### config.mk
export PLATFORM = ihp-sg13g2
export DESIGN_NAME = concat_order_fifo
export DESIGN_NICKNAME = d
export VERILOG_FILES = /design/src/rtl/concat_order_pkg.sv /design/src/rtl/concat_order_pack.sv /design/src/rtl/concat_order_fifo.sv
export SDC_FILE = /design/constraint.sdc
export NUM_CORES = 1
export LEC_CHECK = 0
export BUFFER_PORTS_ARGS = -buffer_cell sg13g2_buf_2
export CORE_MARGIN = 20
export CORE_UTILIZATION = 56
export DETAILED_ROUTE_END_ITERATION = 8
export PLACE_DENSITY = 0.81
export SYNTH_ARGS = -nofsm -noshare
export SYNTH_HDL_FRONTEND = slang
export SYNTH_SLANG_ARGS = --single-unit
### constraint.sdc
create_clock -name clock -period 1.6 [get_ports clock]
set_clock_uncertainty 0.2 [all_clocks]
set_input_delay 0.08 -clock clock [delete_from_list [all_inputs] [get_ports clock]]
set_output_delay 0.08 -clock clock [all_outputs]
set_load 0.005 [all_outputs]
### src/rtl/concat_order_pkg.sv
// Shared constants for the ordered-concatenation FIFO: order-mode codes and
// the occupancy-state encoding used by the top-level FSM.
package concat_order_pkg;

    localparam logic [1:0] MODE_DC   = 2'b00;
    localparam logic [1:0] MODE_CD   = 2'b01;
    localparam logic [1:0] MODE_HOLD = 2'b10;
    localparam logic [1:0] MODE_INV  = 2'b11;

    typedef enum logic [1:0] {
        ST_EMPTY   = 2'b00,
        ST_PARTIAL = 2'b01,
        ST_FULL    = 2'b10
    } occ_state_e;

endpackage

### src/rtl/concat_order_pack.sv
// Combinational word formation: orders or inverts the two operands, or
// repeats the previously pushed word.
module concat_order_pack
    import concat_order_pkg::*;
#(
    parameter int W = 1
) (
    input  logic [W-1:0]   c_i,
    input  logic [W-1:0]   d_i,
    input  logic [1:0]     mode_i,
    input  logic [2*W-1:0] last_word_i,
    output logic [2*W-1:0] word_o
);

    always_comb begin
        word_o = last_word_i;
        case (mode_i)
            MODE_DC:   word_o = {d_i, c_i};
            MODE_CD:   word_o = {c_i, d_i};
            MODE_HOLD: word_o = last_word_i;
            MODE_INV:  word_o = {~d_i, ~c_i};
            default:   word_o = last_word_i;
        endcase
    end

endmodule

### src/rtl/concat_order_fifo.sv
// Ordered-concatenation FIFO: forms 2W-bit words from c/d/mode, buffers them in
// a DEPTH-entry FIFO, and keeps a ~d tap and a wrapping transaction counter.
module concat_order_fifo
    import concat_order_pkg::*;
#(
    parameter int W     = 1,
    parameter int DEPTH = 2,
    parameter int CW    = 16
) (
    input  logic           clock,
    input  logic           reset_n,
    input  logic           in_valid,
    output logic           in_ready,
    input  logic [W-1:0]   c,
    input  logic [W-1:0]   d,
    input  logic [1:0]     mode,
    output logic           out_valid,
    input  logic           out_ready,
    output logic [2*W-1:0] out_data,
    output logic [W-1:0]   x_tap,
    output logic [CW-1:0]  txn_cnt
);

    localparam int PW = (DEPTH > 1) ? $clog2(DEPTH) : 1;
    localparam int NW = $clog2(DEPTH + 1);
    localparam logic [PW-1:0] LAST_PTR = PW'(DEPTH - 1);
    localparam logic [NW-1:0] FULL_CNT = NW'(DEPTH);
    localparam logic [NW-1:0] ONE_CNT  = NW'(1);

    logic [2*W-1:0] mem_q [DEPTH];
    logic [PW-1:0]  wr_ptr_q, wr_ptr_d;
    logic [PW-1:0]  rd_ptr_q, rd_ptr_d;
    logic [NW-1:0]  count_q, count_d;
    logic [2*W-1:0] last_word_q;
    logic [W-1:0]   x_tap_q;
    logic [CW-1:0]  txn_cnt_q;
    occ_state_e     state_q, state_d;

    logic           push, pop;
    logic [2*W-1:0] word;

    concat_order_pack #(.W(W)) u_pack (
        .c_i         (c),
        .d_i         (d),
        .mode_i      (mode),
        .last_word_i (last_word_q),
        .word_o      (word)
    );

    assign in_ready  = (state_q != ST_FULL);
    assign out_valid = (state_q != ST_EMPTY);
    assign push      = in_valid & in_ready;
    assign pop       = out_valid & out_ready;
    assign out_data  = mem_q[rd_ptr_q];
    assign x_tap     = x_tap_q;
    assign txn_cnt   = txn_cnt_q;

    // Pointers wrap by explicit compare so non-power-of-two depths work.
    always_comb begin
        wr_ptr_d = wr_ptr_q;
        rd_ptr_d = rd_ptr_q;
        count_d  = count_q;
        if (push) begin
            wr_ptr_d = (wr_ptr_q == LAST_PTR) ? '0 : wr_ptr_q + 1'b1;
        end
        if (pop) begin
            rd_ptr_d = (rd_ptr_q == LAST_PTR) ? '0 : rd_ptr_q + 1'b1;
        end
        if (push && !pop) begin
            count_d = count_q + 1'b1;
        end else if (pop && !push) begin
            count_d = count_q - 1'b1;
        end
    end

    always_comb begin
        state_d = state_q;
        case (state_q)
            ST_EMPTY: begin
                if (push) begin
                    state_d = (DEPTH == 1) ? ST_FULL : ST_PARTIAL;
                end
            end
            ST_PARTIAL: begin
                if (push && !pop && (count_q == FULL_CNT - ONE_CNT)) begin
                    state_d = ST_FULL;
                end else if (pop && !push && (count_q == ONE_CNT)) begin
                    state_d = ST_EMPTY;
                end
            end
            ST_FULL: begin
                if (pop) begin
                    state_d = (DEPTH == 1) ? ST_EMPTY : ST_PARTIAL;
                end
            end
            default: state_d = ST_EMPTY;
        endcase
    end

    always_ff @(posedge clock) begin
        if (!reset_n) begin
            state_q     <= ST_EMPTY;
            wr_ptr_q    <= '0;
            rd_ptr_q    <= '0;
            count_q     <= '0;
            last_word_q <= '0;
            x_tap_q     <= '0;
            txn_cnt_q   <= '0;
        end else begin
            state_q  <= state_d;
            wr_ptr_q <= wr_ptr_d;
            rd_ptr_q <= rd_ptr_d;
            count_q  <= count_d;
            if (push) begin
                last_word_q <= word;
                x_tap_q     <= ~d;
                txn_cnt_q   <= txn_cnt_q + 1'b1;
            end
        end
    end

    // Storage is cleared on reset so the head reads 0 right after reset.
    always_ff @(posedge clock) begin
        if (!reset_n) begin
            for (int i = 0; i < DEPTH; i++) begin
                mem_q[i] <= '0;
            end
        end else if (push) begin
            mem_q[wr_ptr_q] <= word;
        end
    end

endmodule

== Yosys cells after proc, flatten, opt, wreduce, memory -nomap -nowiden ==
Memory sizes are Yosys's and may differ from the RTL's. A register that Yosys moved wholly into a read port is not among the register bits.
Index checks and enable logic that the tools add are counted.

* Flip-flop bits (word level): 25
* Bits in writable memories: 4
* Bits of input ports: 8
* Output and inout bits: 21
* Word-level logic and storage cells: 58
* Memories kept: 1

* Add/subtract/negate cells: 5
* Equality and inequality tests: 10
* Mux-type cells: 19
* Bitwise operators: 4
* Reduce and logical (&&, ||, !) cells: 12

{| class="wikitable"
|+ Memory list
! name !! depth !! width !! read ports !! clocked after Yosys merged registers in !! write ports !! line !! source
|-
| mem_q || 2 || 2 || 1 || 1 || 2 || concat_order_fifo.sv:30 || <nowiki>logic [2*W-1:0] mem_q [DEPTH];</nowiki>
|}

{| class="wikitable"
|+ Operator list
! cell !! count
|-
| 16-bit by 1-bit adder with 16-bit output, second input constant || 1
|-
| 2-bit 2-to-1 mux || 7
|-
| 1-bit 2-to-1 mux || 10
|-
| 2-bit one-hot mux with 4 select lines || 1
|-
| 2-bit by 1-bit equality test with 1-bit output, second input constant || 3
|-
| 2-bit equality test, second input constant || 3
|-
| 2-bit != test, second input constant || 3
|-
| 2-bit one-hot mux with 3 select lines || 1
|-
| 1-bit logical AND || 4
|-
| 2-bit logical NOT || 2
|-
| 2-bit nonzero test || 2
|-
| 3-bit != test, second input constant || 1
|-
| 3-bit AND reduction || 1
|-
| 1-bit adder, second input constant || 2
|-
| 2-bit by 1-bit adder with 2-bit output, second input constant || 1
|-
| 1-bit bitwise AND || 2
|-
| 1-bit logical NOT || 2
|-
| 1-bit inverter || 2
|-
| 2-bit OR reduction || 1
|-
| 2-bit by 1-bit subtractor with 2-bit output, second input constant || 1
|}

== Depth between registers and ports, before layout ==
Gate-level depths: netlist of the first run.

* Depth after elaboration: 8
* Gate-level depth with buffers: 5
* Mapped depth without buffers: 4

== Modules after synthesis ==
From an unflattened synthesis of the first run, not the netlist that was laid out.

* Cell total of the unflattened synthesis: 165
* Area, all modules: 2857.6 um^2

{| class="wikitable"
|+ By module, submodules not included
! module !! instances !! cells an instance !! area an instance (um^2)
|-
| concat_order_fifo || 1 || 153 || 2741.6
|-
| concat_order_pack || 1 || 12 || 116.1
|}

== Worst setup path before layout of the first run ==
Ideal clock, no wire load.

* Path kind: reg-to-reg
* From: register txn_cnt_q[7], in the netlist txn_cnt[7]
* To: register txn_cnt_q[15], in the netlist txn_cnt[15]
* Setup time: 0.122 ns
* Arrival: 0.943 ns
* Setup slack: 0.335 ns
* Stages on the path, launching flop included: 5
* Buffers on the path: 0
* Clock period less this slack: 1.265 ns
* Cell sequence: dfrbpq_1 > and4_1 > nand4_1 > nor3_2 > mux2_1

* Longest elaborated chain between the ends: 1

{| class="wikitable"
|+ RTL lines
! element !! line !! source
|-
| start, declared || concat_order_fifo.sv:36 || <nowiki>logic [CW-1:0] txn_cnt_q;</nowiki>
|-
| start signal, assigned || concat_order_fifo.sv:117 || <nowiki>txn_cnt_q <= txn_cnt_q + 1'b1;</nowiki>
|-
| 16-bit by 1-bit adder with 16-bit output || concat_order_fifo.sv:117 ||
|}

No other way between the ends.
A chain may end at the register's enable or synchronous reset.

== Worst setup path in the final report of the first run ==
* From: register state_q[1]
* To: register state_q[1]

* Longest elaborated chain between the ends: 7

{| class="wikitable"
|+ RTL lines
! element !! line !! source
|-
| start, declared || concat_order_fifo.sv:37 || <nowiki>occ_state_e state_q, state_d;</nowiki>
|-
| start signal, assigned || concat_order_fifo.sv:110 || <nowiki>state_q <= state_d;</nowiki>
|-
| 2-bit != test / 2-bit nonzero test (equally long branches) || concat_order_fifo.sv:50, concat_order_fifo.sv:51 ||
|-
| 1-bit bitwise AND, on equally long branches || concat_order_fifo.sv:52, concat_order_fifo.sv:53 ||
|-
| 1-bit logical NOT, on equally long branches || concat_order_fifo.sv:87, concat_order_fifo.sv:85 ||
|-
| 1-bit logical AND, on equally long branches (2 in a row) || concat_order_fifo.sv:87, concat_order_fifo.sv:85 ||
|-
| 3-bit != test (no source line) / 2-bit 2-to-1 mux (equally long branches) || -- ||
|-
| 3-bit AND reduction (no source line) / 2-bit one-hot mux with 3 select lines (equally long branches) || -- ||
|}

Parallel ways exist; a longest one is shown, timed or not.

==> flow_metrics.env, run 1 <==
export IMPL_status="finished, final reports clean"
export IMPL_hp_class="primary input to flop"
export IMPL_drv_slew=0
export IMPL_cp_slowest_cell="dlygate4sd3_1"
export IMPL_initial_core_util_pct=58.86
export IMPL_critPathLaunchType="flop"
export IMPL_ys_ff_latch=30
export IMPL_critical_path_class="flop to flop"
export IMPL_drt_vias_per_instance=5.543
export IMPL_cts_made_buffers=9
export IMPL_final_hold_violation_count=0
export IMPL_cts_tree="built"
export IMPL_synth_top_area_share_pct=51.66
export IMPL_antenna_found_initial=0
export IMPL_synth_area_leaders="dfrbpq_1, o21ai_1, nor2_1"
export IMPL_crit_top_cell="buf_1"
export IMPL_ys_types=25
export IMPL_taps=0
export IMPL_n_antenna_cell=0
export IMPL_ys_seq_area_share_pct=51.66
export IMPL_vias=1358
export IMPL_grt_pass1_vias=1360
export IMPL_seqPwrFrac_pct=68.4
export IMPL_clock_latency_ns=0.22
export IMPL_leakage_nw=96.91
export IMPL_cp_cell_sequence="nand2b_1 > buf_1 > buf_1 > o21ai_1 > and3_1 > dlygate4sd3_1"
export IMPL_clockBufferDepth=2
export IMPL_routedWlPerCell_um=20.32
export IMPL_die_h_um=111.3
export IMPL_netlist_instances=168
export IMPL_hpwl_mm=3.842
export IMPL_io_buffers=28
export IMPL_ant_nets=0
export IMPL_peakVddDrop_mv=4.091
export IMPL_netlist_area_mm2=0.002845
export IMPL_worst_slew_pin_slew_ns=0.3145
export IMPL_max_freq_ghz=0.6550
export IMPL_p_int_w=0.001314
export IMPL_finalInstanceArea_mm2=0.003578
export IMPL_relSlewSlack_pct=87.46
export IMPL_p_comb_share_pct=7.0
export IMPL_totalWireLength_mm=4.979
export IMPL_p_sw_w=0.0002488
export IMPL_clockPowerShare_pct=24.6
export IMPL_die_x_um=111.3
export IMPL_yosysMostFrequentCell="dfrbpq_1"
export IMPL_grt_overflow=0
export IMPL_htreeDepth=3
export IMPL_cap_viol_max_count=0
export IMPL_place_area_mm2=0.003322
export IMPL_num_rows=18
export IMPL_cp_max_fo=8
export IMPL_cts_sinks=30
export IMPL_synth_largest_area_cell="dfrbpq_1"
export IMPL_ys_warn_count=1
export IMPL_drive_gt1_share_pct=15.92
export IMPL_clkSlewWorstSetupHoldPaths_ns=0.04
export IMPL_fin_ws_ns=0.07320
export IMPL_critPathRequiredTime_ns=1.50
export IMPL_dp_slack_ns=0.1928
export IMPL_fin_crit_sh_pct=95.43
export IMPL_path_buf_inv=3
export IMPL_cts_root_buf="buf_4"
export IMPL_grt_setup_unrepaired="no"
export IMPL_cts_resized=0
export IMPL_grt_total_usage_pct=6.142
export IMPL_worstPathArrival_ns=1.42
export IMPL_setup_tns_ns=0
export IMPL_area_growth_pct=25.77
export IMPL_grt_pass1_wl_mm=8.179
export IMPL_endpoint_kind="flop"
export IMPL_dieArea_mm2=0.01238
export IMPL_holdWs_ns=0.07080
export IMPL_io_pins=29
export IMPL_nets=253
export IMPL_core_area_mm2=0.004834
export IMPL_crit_path_max_incr_delay_ns=0.37
export IMPL_setup_viol=0
export IMPL_p_per_area_mw_per_mm2=436.9
export IMPL_fin_crit_ns=1.527
export IMPL_drtIter0Drc=90
export IMPL_crit_family="buffers and inverters"
export IMPL_grt_max_degree=9
export IMPL_drv_fanout=0
export IMPL_synth_commonest_cells="dfrbpq_1, nor2_1, o21ai_1"
export IMPL_drc=0
export IMPL_swShare_pct=15.92
export IMPL_gp_congestion=0.5009
export IMPL_dr_pass1_iters=4
export IMPL_synth_main_ff_cell="dfrbpq_1"
export IMPL_avgSynthCellArea_um2=16.93
-- cells by family after synthesis --
kind of cell           after synthesis  synth area share, %
flip-flops                          30                51.66
other                                1               0.2551
XOR/XNOR                            10                5.102
multiplexers                         6                3.827
AO/OA/AOI/OAI                       34                11.10
AND/OR/NAND/NOR                     75                25.32
buffers and inverters               12                2.742
-- state kept, by name (all words and copies together) (netlist names), named ones only --
name and cells:
count_q 2, txn_cnt 16, wr_ptr_q 1, x_tap 1, mem_q 4, rd_ptr_q 1, last_word_q 2, state_q 2
-- power groups by stage --
| stage | logic (W) | clock network [W] | registers, W |
|---|---|---|---|
| 5_1_grt | 0.000123 | 0.000430 | 0.00107 |
| 4_1_cts | 0.000108 | 0.000398 | 0.00107 |
| 6_report | 0.000109 | 0.000385 | 0.00107 |
| 3_3_place_gp | 0.0000942 | 0 | 0.00108 |
| 3_5_place_dp | 0.0000976 | 0 | 0.00108 |
| 2_1_floorplan | 0.0000662 | 0 | 0.00107 |
-- final timing paths --
kind	from	endpoint	slack, ns	cells after the start
setup / recovery	state_q[1]$_SDFFE_PN0P_	state_q[1]$_SDFFE_PN0P_	0.07	6
hold / removal	c	mem_q[1][0]$_SDFFCE_PN0P_	0.07	5
setup reg to reg	state_q[1]$_SDFFE_PN0P_	state_q[1]$_SDFFE_PN0P_	0.07	6
hold reg to reg	mem_q[1][1]$_SDFFCE_PN0P_	mem_q[1][1]$_SDFFCE_PN0P_	0.12	2
-- per-layer routing --
metal	wire length (um)	global-route usage, %
Metal5	0	0
Metal4	108	0
Metal3	2081	8.937
Metal2	2789	16.67
-- worst min-delay path, stage by stage --
cell	delay [ns]
buf_2	0.06
and2_1	0.09
o21ai_1	0.09
a21oi_1	0.10
nor3_1	0.04
-- layout make-up --
cell class                 instances  area (um^2)
sequential                        30         1470
fill                             228         1256
tie                               30        217.7
multi-input combinational        125         1290
timing repair buffer              43        426.4
clock inverter                     2        10.89
clock buffer                       9        130.6
inverter                           6        32.66
-- timing repair --
item                      4_1_cts  5_1_grt
setup buffers                   0        0
hold buffers                    7        0
hold endpoints to repair       13        0
-- metrics by stage --
stage                     power, W  utilization, %  instances
after floorplan           0.001141               -        197
after global placement    0.001171           68.73        227
after detailed placement  0.001177           68.73        227
after CTS                 0.001575           74.02        245
after global routing      0.001624           74.02        245
final                     0.001563           74.02        245
-- layout by cell type (no fill, tap or decap), types with 8 or more instances in the layout --
cell	count
dfrbpq_1	30
tiehi	30
buf_2	28
o21ai_1	19
nor2_1	19
a21oi_1	13
and2_1	10
buf_4	9
inv_1	8
nand3_1	8
nand4_1	8
buf_1	8
Note: power is estimated with default switching activity, not from simulation.
==> run 2, diff against run 1 <==
--- a/config.mk
+++ b/config.mk
@@ -7,9 +7,10 @@
 export LEC_CHECK = 0
 export BUFFER_PORTS_ARGS = -buffer_cell sg13g2_buf_2
 export CORE_MARGIN = 20
-export CORE_UTILIZATION = 56
+export CORE_UTILIZATION = 57
+export CTS_BUF_LIST = sg13g2_buf_4
 export DETAILED_ROUTE_END_ITERATION = 8
-export PLACE_DENSITY = 0.81
+export PLACE_DENSITY = 0.83
 export SYNTH_ARGS = -nofsm -noshare
 export SYNTH_HDL_FRONTEND = slang
 export SYNTH_SLANG_ARGS = --single-unit
==> constraint.sdc (replaced) <==
create_clock -name clock -period 1.6 [get_ports clock]
set_clock_uncertainty 0.2 [all_clocks]
set_input_delay 0 -clock clock [delete_from_list [all_inputs] [get_ports clock]]
set_output_delay 0 -clock clock [all_outputs]
set_load 0.005 [all_outputs]
==> run 2 against run 1 <==
Against the previous run: worst setup slack better by 0.090 ns; power is 0.44% higher; hold slack improved by 0.040 ns; non-clock buffer count rose by 3; global-route usage is 0.099 points higher; core utilization rose by 6.7 points; combinational power rose by 9%; die area is 1.1% lower; first-iteration DRC count up 1.1%; final cell count increased by 1.2%; critical endpoint is now mem_q[0][1]$_SDFFCE_PN0P_; clock power about the same; final area is 1.6% higher.
==> flow_metrics.env, run 2 (synthesized netlist as in run 1, its figures left out) <==
export IMPL_clkSlewWorstSetupHoldPaths_ns=0.04
export IMPL_grt_pass1_wl_mm=8.452
export IMPL_dp_slack_ns=0.2378
export IMPL_finalInstanceArea_mm2=0.003636
export IMPL_cts_root_buf="buf_4"
export IMPL_drv_slew=0
export IMPL_postCtsSetupBuffers=0
export IMPL_routedWlPerCell_um=21.59
export IMPL_crit_family="buffers and inverters"
export IMPL_max_freq_ghz=0.6959
export IMPL_seqPwrFrac_pct=68.1
export IMPL_clock_latency_ns=0.21
export IMPL_grt_use_metal4_pct=0
export IMPL_reg2reg_depth=5
export IMPL_io_buffers=28
export IMPL_swShare_pct=15.94
export IMPL_fin_crit_sh_pct=89.82
export IMPL_p_per_area_mw_per_mm2=431.9
export IMPL_area_growth_pct=27.81
export IMPL_drtIter0Drc=91
export IMPL_clockPowerShare_pct=24.3
export IMPL_fill_cells=184
export IMPL_dr_pass1_iters=4
export IMPL_use_metal2_pct=17.03
export IMPL_taps=0
export IMPL_drt_vias_per_instance=5.669
export IMPL_vias=1406
export IMPL_initial_core_util_pct=63.17
export IMPL_p_comb_share_pct=7.6
export IMPL_worstHoldEndpoint="mem_q[1][1]$_SDFFCE_PN0P_"
export IMPL_gp_congestion=0.4987
export IMPL_finalPower_w=0.001570
export IMPL_grt_overflow=0
export IMPL_cts_resized=0
export IMPL_relSlewSlack_pct=87.58
export IMPL_r2r_start="state_q[0]$_SDFFE_PN0P_"
export IMPL_fin_crit_ns=1.437
export IMPL_hold_buffers=11
export IMPL_p_sw_w=0.0002503
export IMPL_drv_fanout=0
export IMPL_ant_nets=0
export IMPL_dieArea_mm2=0.01224
export IMPL_hp_class="flop to flop"
export IMPL_antenna_found_initial=0
export IMPL_use_metal3_pct=8.995
export IMPL_grt_total_usage_pct=6.241
export IMPL_die_x_um=110.7
export IMPL_worstPathArrival_ns=1.32
export IMPL_place_area_mm2=0.003315
export IMPL_die_h_um=110.7
export IMPL_cts_tree="built"
export IMPL_grt_pass1_vias=1418
export IMPL_leakage_nw=75.45
export IMPL_totalWireLength_mm=5.354
export IMPL_grt_setup_unrepaired="no"
export IMPL_cp_cell_sequence="dlygate4sd3_1 > buf_2 > and2_1 > o21ai_1 > dlygate4sd3_1 > nand4_1 > a21oi_1"
export IMPL_drc=0
export IMPL_num_rows=17
export IMPL_fin_ws_ns=0.1629
export IMPL_setup_viol=0
export IMPL_worst_slew_pin_slew_ns=0.3114
export IMPL_timing_rr_end="state_q[0]$_SDFFE_PN0P_"
export IMPL_min_path_cells=2
export IMPL_hpwl_mm=3.834
export IMPL_cap_viol_max_count=0
export IMPL_final_hold_violation_count=0
export IMPL_cp_slowest_cell="dlygate4sd3_1"
export IMPL_status="finished, final reports clean"
export IMPL_crit_top_cell="dlygate4sd3_1"
export IMPL_peakVddDrop_mv=3.993
export IMPL_path_buf_inv=3
export IMPL_htreeDepth=3
export IMPL_nets=256
export IMPL_critPathLaunchType="primary input"
export IMPL_setup_tns_ns=0
export IMPL_drive_gt1_share_pct=15.73
export IMPL_critPathRequiredTime_ns=1.48
export IMPL_largest_reg_flops=16
export IMPL_core_area_mm2=0.004503
export IMPL_endpoint_kind="flop"
export IMPL_grt_busiest_layer="Metal2"
export IMPL_grt_max_degree=9
export IMPL_rrSetupSlack_ns=0.19
export IMPL_cts_sinks=30
export IMPL_critical_path_class="primary input to flop"
export IMPL_io_pins=29
export IMPL_p_int_w=0.001320
export IMPL_crit_path_max_incr_delay_ns=0.41
export IMPL_cts_made_buffers=9
export IMPL_n_antenna_cell=0
export IMPL_cp_max_fo=6
export IMPL_min_from="mem_q[1][1]$_SDFFCE_PN0P_"
export IMPL_final_cell_mix="dfrbpq_1, tiehi, buf_2"
export IMPL_clockBufferDepth=2
run 2: worst max path at each step:
stage,endpoint,from,slack [ns],cells after the start
after floorplan,txn_cnt[15]$_SDFFE_PN0P_,txn_cnt[7]$_SDFFE_PN0P_,0.34,4
after detailed placement,txn_cnt[15]$_SDFFE_PN0P_,txn_cnt[2]$_SDFFE_PN0P_,0.24,4
final,mem_q[0][1]$_SDFFCE_PN0P_,mode[1],0.16,7
after global placement,txn_cnt[15]$_SDFFE_PN0P_,txn_cnt[2]$_SDFFE_PN0P_,0.28,4
after global routing,state_q[1]$_SDFFE_PN0P_,state_q[1]$_SDFFE_PN0P_,0.12,5
after CTS,txn_cnt[15]$_SDFFE_PN0P_,txn_cnt[2]$_SDFFE_PN0P_,0.21,4
run 2: area by class of cell:
cell class / instances / area [um^2] / area share (%)
Inverter: 6 / 32.66 / 0.8982
Sequential cell: 30 / 1470 / 40.42
Multi-Input combinational cell: 125 / 1290 / 35.48
Clock inverter: 2 / 10.89 / 0.2994
Tie cell: 30 / 217.7 / 5.988
Timing Repair Buffer: 46 / 484.4 / 13.32
Clock buffer: 9 / 130.6 / 3.593
run 2: routing by layer:
| metal | routed length [um] | share of wire [%] |
|---|---|---|
| Metal5 | 0 | 0 |
| Metal4 | 152 | 2.8 |
| Metal3 | 2221 | 41 |
| Metal2 | 2980 | 56 |
run 2: tightest hold or removal path, stage by stage (launching register included):
cell and delay (ns):
dfrbpq_1 0.18, nor2b_1 0.06, nor3_1 0.04
run 2: power by group through the flow:
stage               Sequential [W]  Combinational (W)  Clock [W]
CTS                        0.00107           0.000114   0.000391
floorplan                  0.00107          0.0000662          0
global placement           0.00108          0.0000943          0
detailed placement         0.00108          0.0000980          0
finish                     0.00107           0.000119   0.000382
global route               0.00107           0.000132   0.000421
run 2: through the flow:
step,hold slack [ns],instances,util (%)
after floorplan,-0.1095,197,-
after global placement,-0.004986,226,73.61
after detailed placement,-0.007972,226,73.61
after global routing,0.1309,248,80.74
final,0.1104,248,80.74
after CTS,0.1124,248,80.74
==> run 3, diff against run 2 <==
--- a/config.mk
+++ b/config.mk
@@ -11,6 +11,7 @@
 export CTS_BUF_LIST = sg13g2_buf_4
 export DETAILED_ROUTE_END_ITERATION = 8
 export PLACE_DENSITY = 0.83
+export SETUP_SLACK_MARGIN = 0.3
 export SYNTH_ARGS = -nofsm -noshare
 export SYNTH_HDL_FRONTEND = slang
 export SYNTH_SLANG_ARGS = --single-unit
==> run 3 against run 2 <==
Against the previous run: worst setup slack better by 0.18 ns; clock-buffer cell count unchanged; core utilization rose by 0.48 points; power down 0.14%; sequential power about the same; global-route usage decreased by 0.29 points; final cell count grew 0.81%; critical endpoint is now txn_cnt[15]$_SDFFE_PN0P_; largest cell class unchanged; highest routed layer unchanged.
==> flow_metrics.env, run 3 (synthesized netlist as in run 1, its figures left out) <==
export IMPL_drt_vias_per_instance=5.472
export IMPL_crit_path_max_incr_delay_ns=0.22
export IMPL_grt_max_degree=9
export IMPL_cts_sinks=30
export IMPL_clock_latency_ns=0.21
export IMPL_grt_pass1_vias=1420
export IMPL_drv_fanout=0
export IMPL_hpwl_mm=3.834
export IMPL_taps=0
export IMPL_drive_gt1_share_pct=20.40
export IMPL_worstPathArrival_ns=1.15
export IMPL_clkSlewWorstSetupHoldPaths_ns=0.04
export IMPL_drc=0
export IMPL_cap_viol_max_count=0
export IMPL_cts_made_buffers=9
export IMPL_critical_path_class="flop to flop"
export IMPL_relSlewSlack_pct=92.76
export IMPL_final_cell_mix="tiehi, buf_2, dfrbpq_1"
export IMPL_status="finished, final reports clean"
export IMPL_grt_pass1_wl_mm=8.136
export IMPL_finalPower_w=0.001568
export IMPL_wl_metal4_um=151
export IMPL_critPathRequiredTime_ns=1.49
export IMPL_cp_cell_sequence="and4_1 > nand3_1 > buf_4 > nor3_2 > mux2_1"
export IMPL_fill_cells=186
export IMPL_num_rows=17
export IMPL_antenna_found_initial=0
export IMPL_cp_max_fo=7
export IMPL_setup_tns_ns=0
export IMPL_endpoint_kind="flop"
export IMPL_min_from="mem_q[1][0]$_SDFFCE_PN0P_"
export IMPL_clockBufferDepth=2
export IMPL_grt_total_usage_pct=5.947
export IMPL_core_area_mm2=0.004503
export IMPL_die_h_um=110.7
export IMPL_stdcell_count=250
export IMPL_route_metal3_wl_mm=2.225
export IMPL_vias=1368
export IMPL_routedWlPerCell_um=21.12
export IMPL_hp_class="flop to flop"
export IMPL_initial_core_util_pct=63.17
export IMPL_grt_overflow=0
export IMPL_final_hold_violation_count=0
export IMPL_worstSetupStartpoint="txn_cnt[1]$_SDFFE_PN0P_"
export IMPL_totalWireLength_mm=5.279
export IMPL_critPathLaunchType="flop"
export IMPL_cp_slowest_cell="dfrbpq_1"
export IMPL_io_pins=29
export IMPL_p_per_area_mw_per_mm2=428.7
export IMPL_die_x_um=110.7
export IMPL_peakVddDrop_mv=2.731
export IMPL_drv_slew=0
export IMPL_io_buffers=28
export IMPL_ant_nets=0
export IMPL_cts_tree="built"
export IMPL_placed_cells_incl_taps=226
export IMPL_fin_crit_sh_pct=78.33
export IMPL_max_freq_ghz=0.7979
export IMPL_drtIter0Drc=71
export IMPL_htreeDepth=3
export IMPL_worst_slew_pin_slew_ns=0.1814
export IMPL_dieArea_mm2=0.01224
export IMPL_nets=258
export IMPL_grt_setup_unrepaired="yes"
export IMPL_setup_viol=0
export IMPL_wl_metal2_mm=2.902
export IMPL_leakage_nw=74.19
export IMPL_largest_reg_flops=16
export IMPL_gp_congestion=0.4987
export IMPL_dr_pass1_iters=4
export IMPL_area_growth_pct=28.57
export IMPL_n_antenna_cell=0
export IMPL_cts_root_buf="buf_4"
export IMPL_utilization_pct=81.22
export IMPL_r2r_start="txn_cnt[1]$_SDFFE_PN0P_"
export IMPL_fin_crit_ns=1.253
[run 3: where the power goes]
| part | total (W) | internal, W | switching, W |
|---|---|---|---|
| Sequential | 0.00107 | 0.00105 | 0.0000165 |
| Combinational | 0.000116 | 0.0000567 | 0.0000588 |
| Clock | 0.000383 | 0.000209 | 0.000174 |
[run 3: stage by stage]
stage,instance area [um^2],worst slack (ns),hold WS (ns)
final,3658,0.3468,0.1105
after detailed placement,3315,0.2378,-0.007972
after floorplan,3055,0.3355,-0.1095
after CTS,3616,0.3017,0.1124
after global placement,3315,0.2775,-0.004986
after global routing,3658,0.2684,0.1306
[run 3: path summary, 6_finish.rpt]
kind                                     to  slack (ns)  cells past startpoint
setup / recovery   txn_cnt[15]$_SDFFE_PN0P_        0.35                      5
hold / removal    mem_q[1][0]$_SDFFCE_PN0P_        0.11                      2
setup reg to reg   txn_cnt[15]$_SDFFE_PN0P_        0.35                      5
hold reg to reg   mem_q[1][0]$_SDFFCE_PN0P_        0.11                      2
[run 3: what timing repair did]
| action | in CTS | in global routing |
|---|---|---|
| setup endpoints to repair | 10 | 13 |
| pin swaps | 3 | 4 |
| cloned | 0 | 0 |
| setup buffers | 3 | 3 |
| hold buffers | 7 | 0 |
| hold endpoints to repair | 15 | 0 |
| gates resized for setup | 1 | 7 |
[run 3: per-layer routing]
layer	vias up	global-route usage [%]	part of all wire, %
Metal4	0	0.4697	2.9
Metal1	742	-	-
Metal5	-	0	0
Metal2	597	15.34	55
Metal3	29	8.878	42
[run 3: area by class of cell]
class	instances	area, um^2	area share [%]
clock buffer	9	130.6	3.571
clock inverter	2	10.89	0.2976
inverter	6	32.66	0.8929
multi-input combinational	125	1294	35.37
sequential	30	1477	40.38
tie	30	217.7	5.952
timing repair buffer	48	495.3	13.54
[run 3: critical path: cells and delay by family (launching register included)]
| kind | cells | cell delay [ns] |
|---|---|---|
| simple gates | 3 | 0.42 |
| flops | 1 | 0.22 |
| mux | 1 | 0.17 |
| buf+inv | 1 | 0.12 |
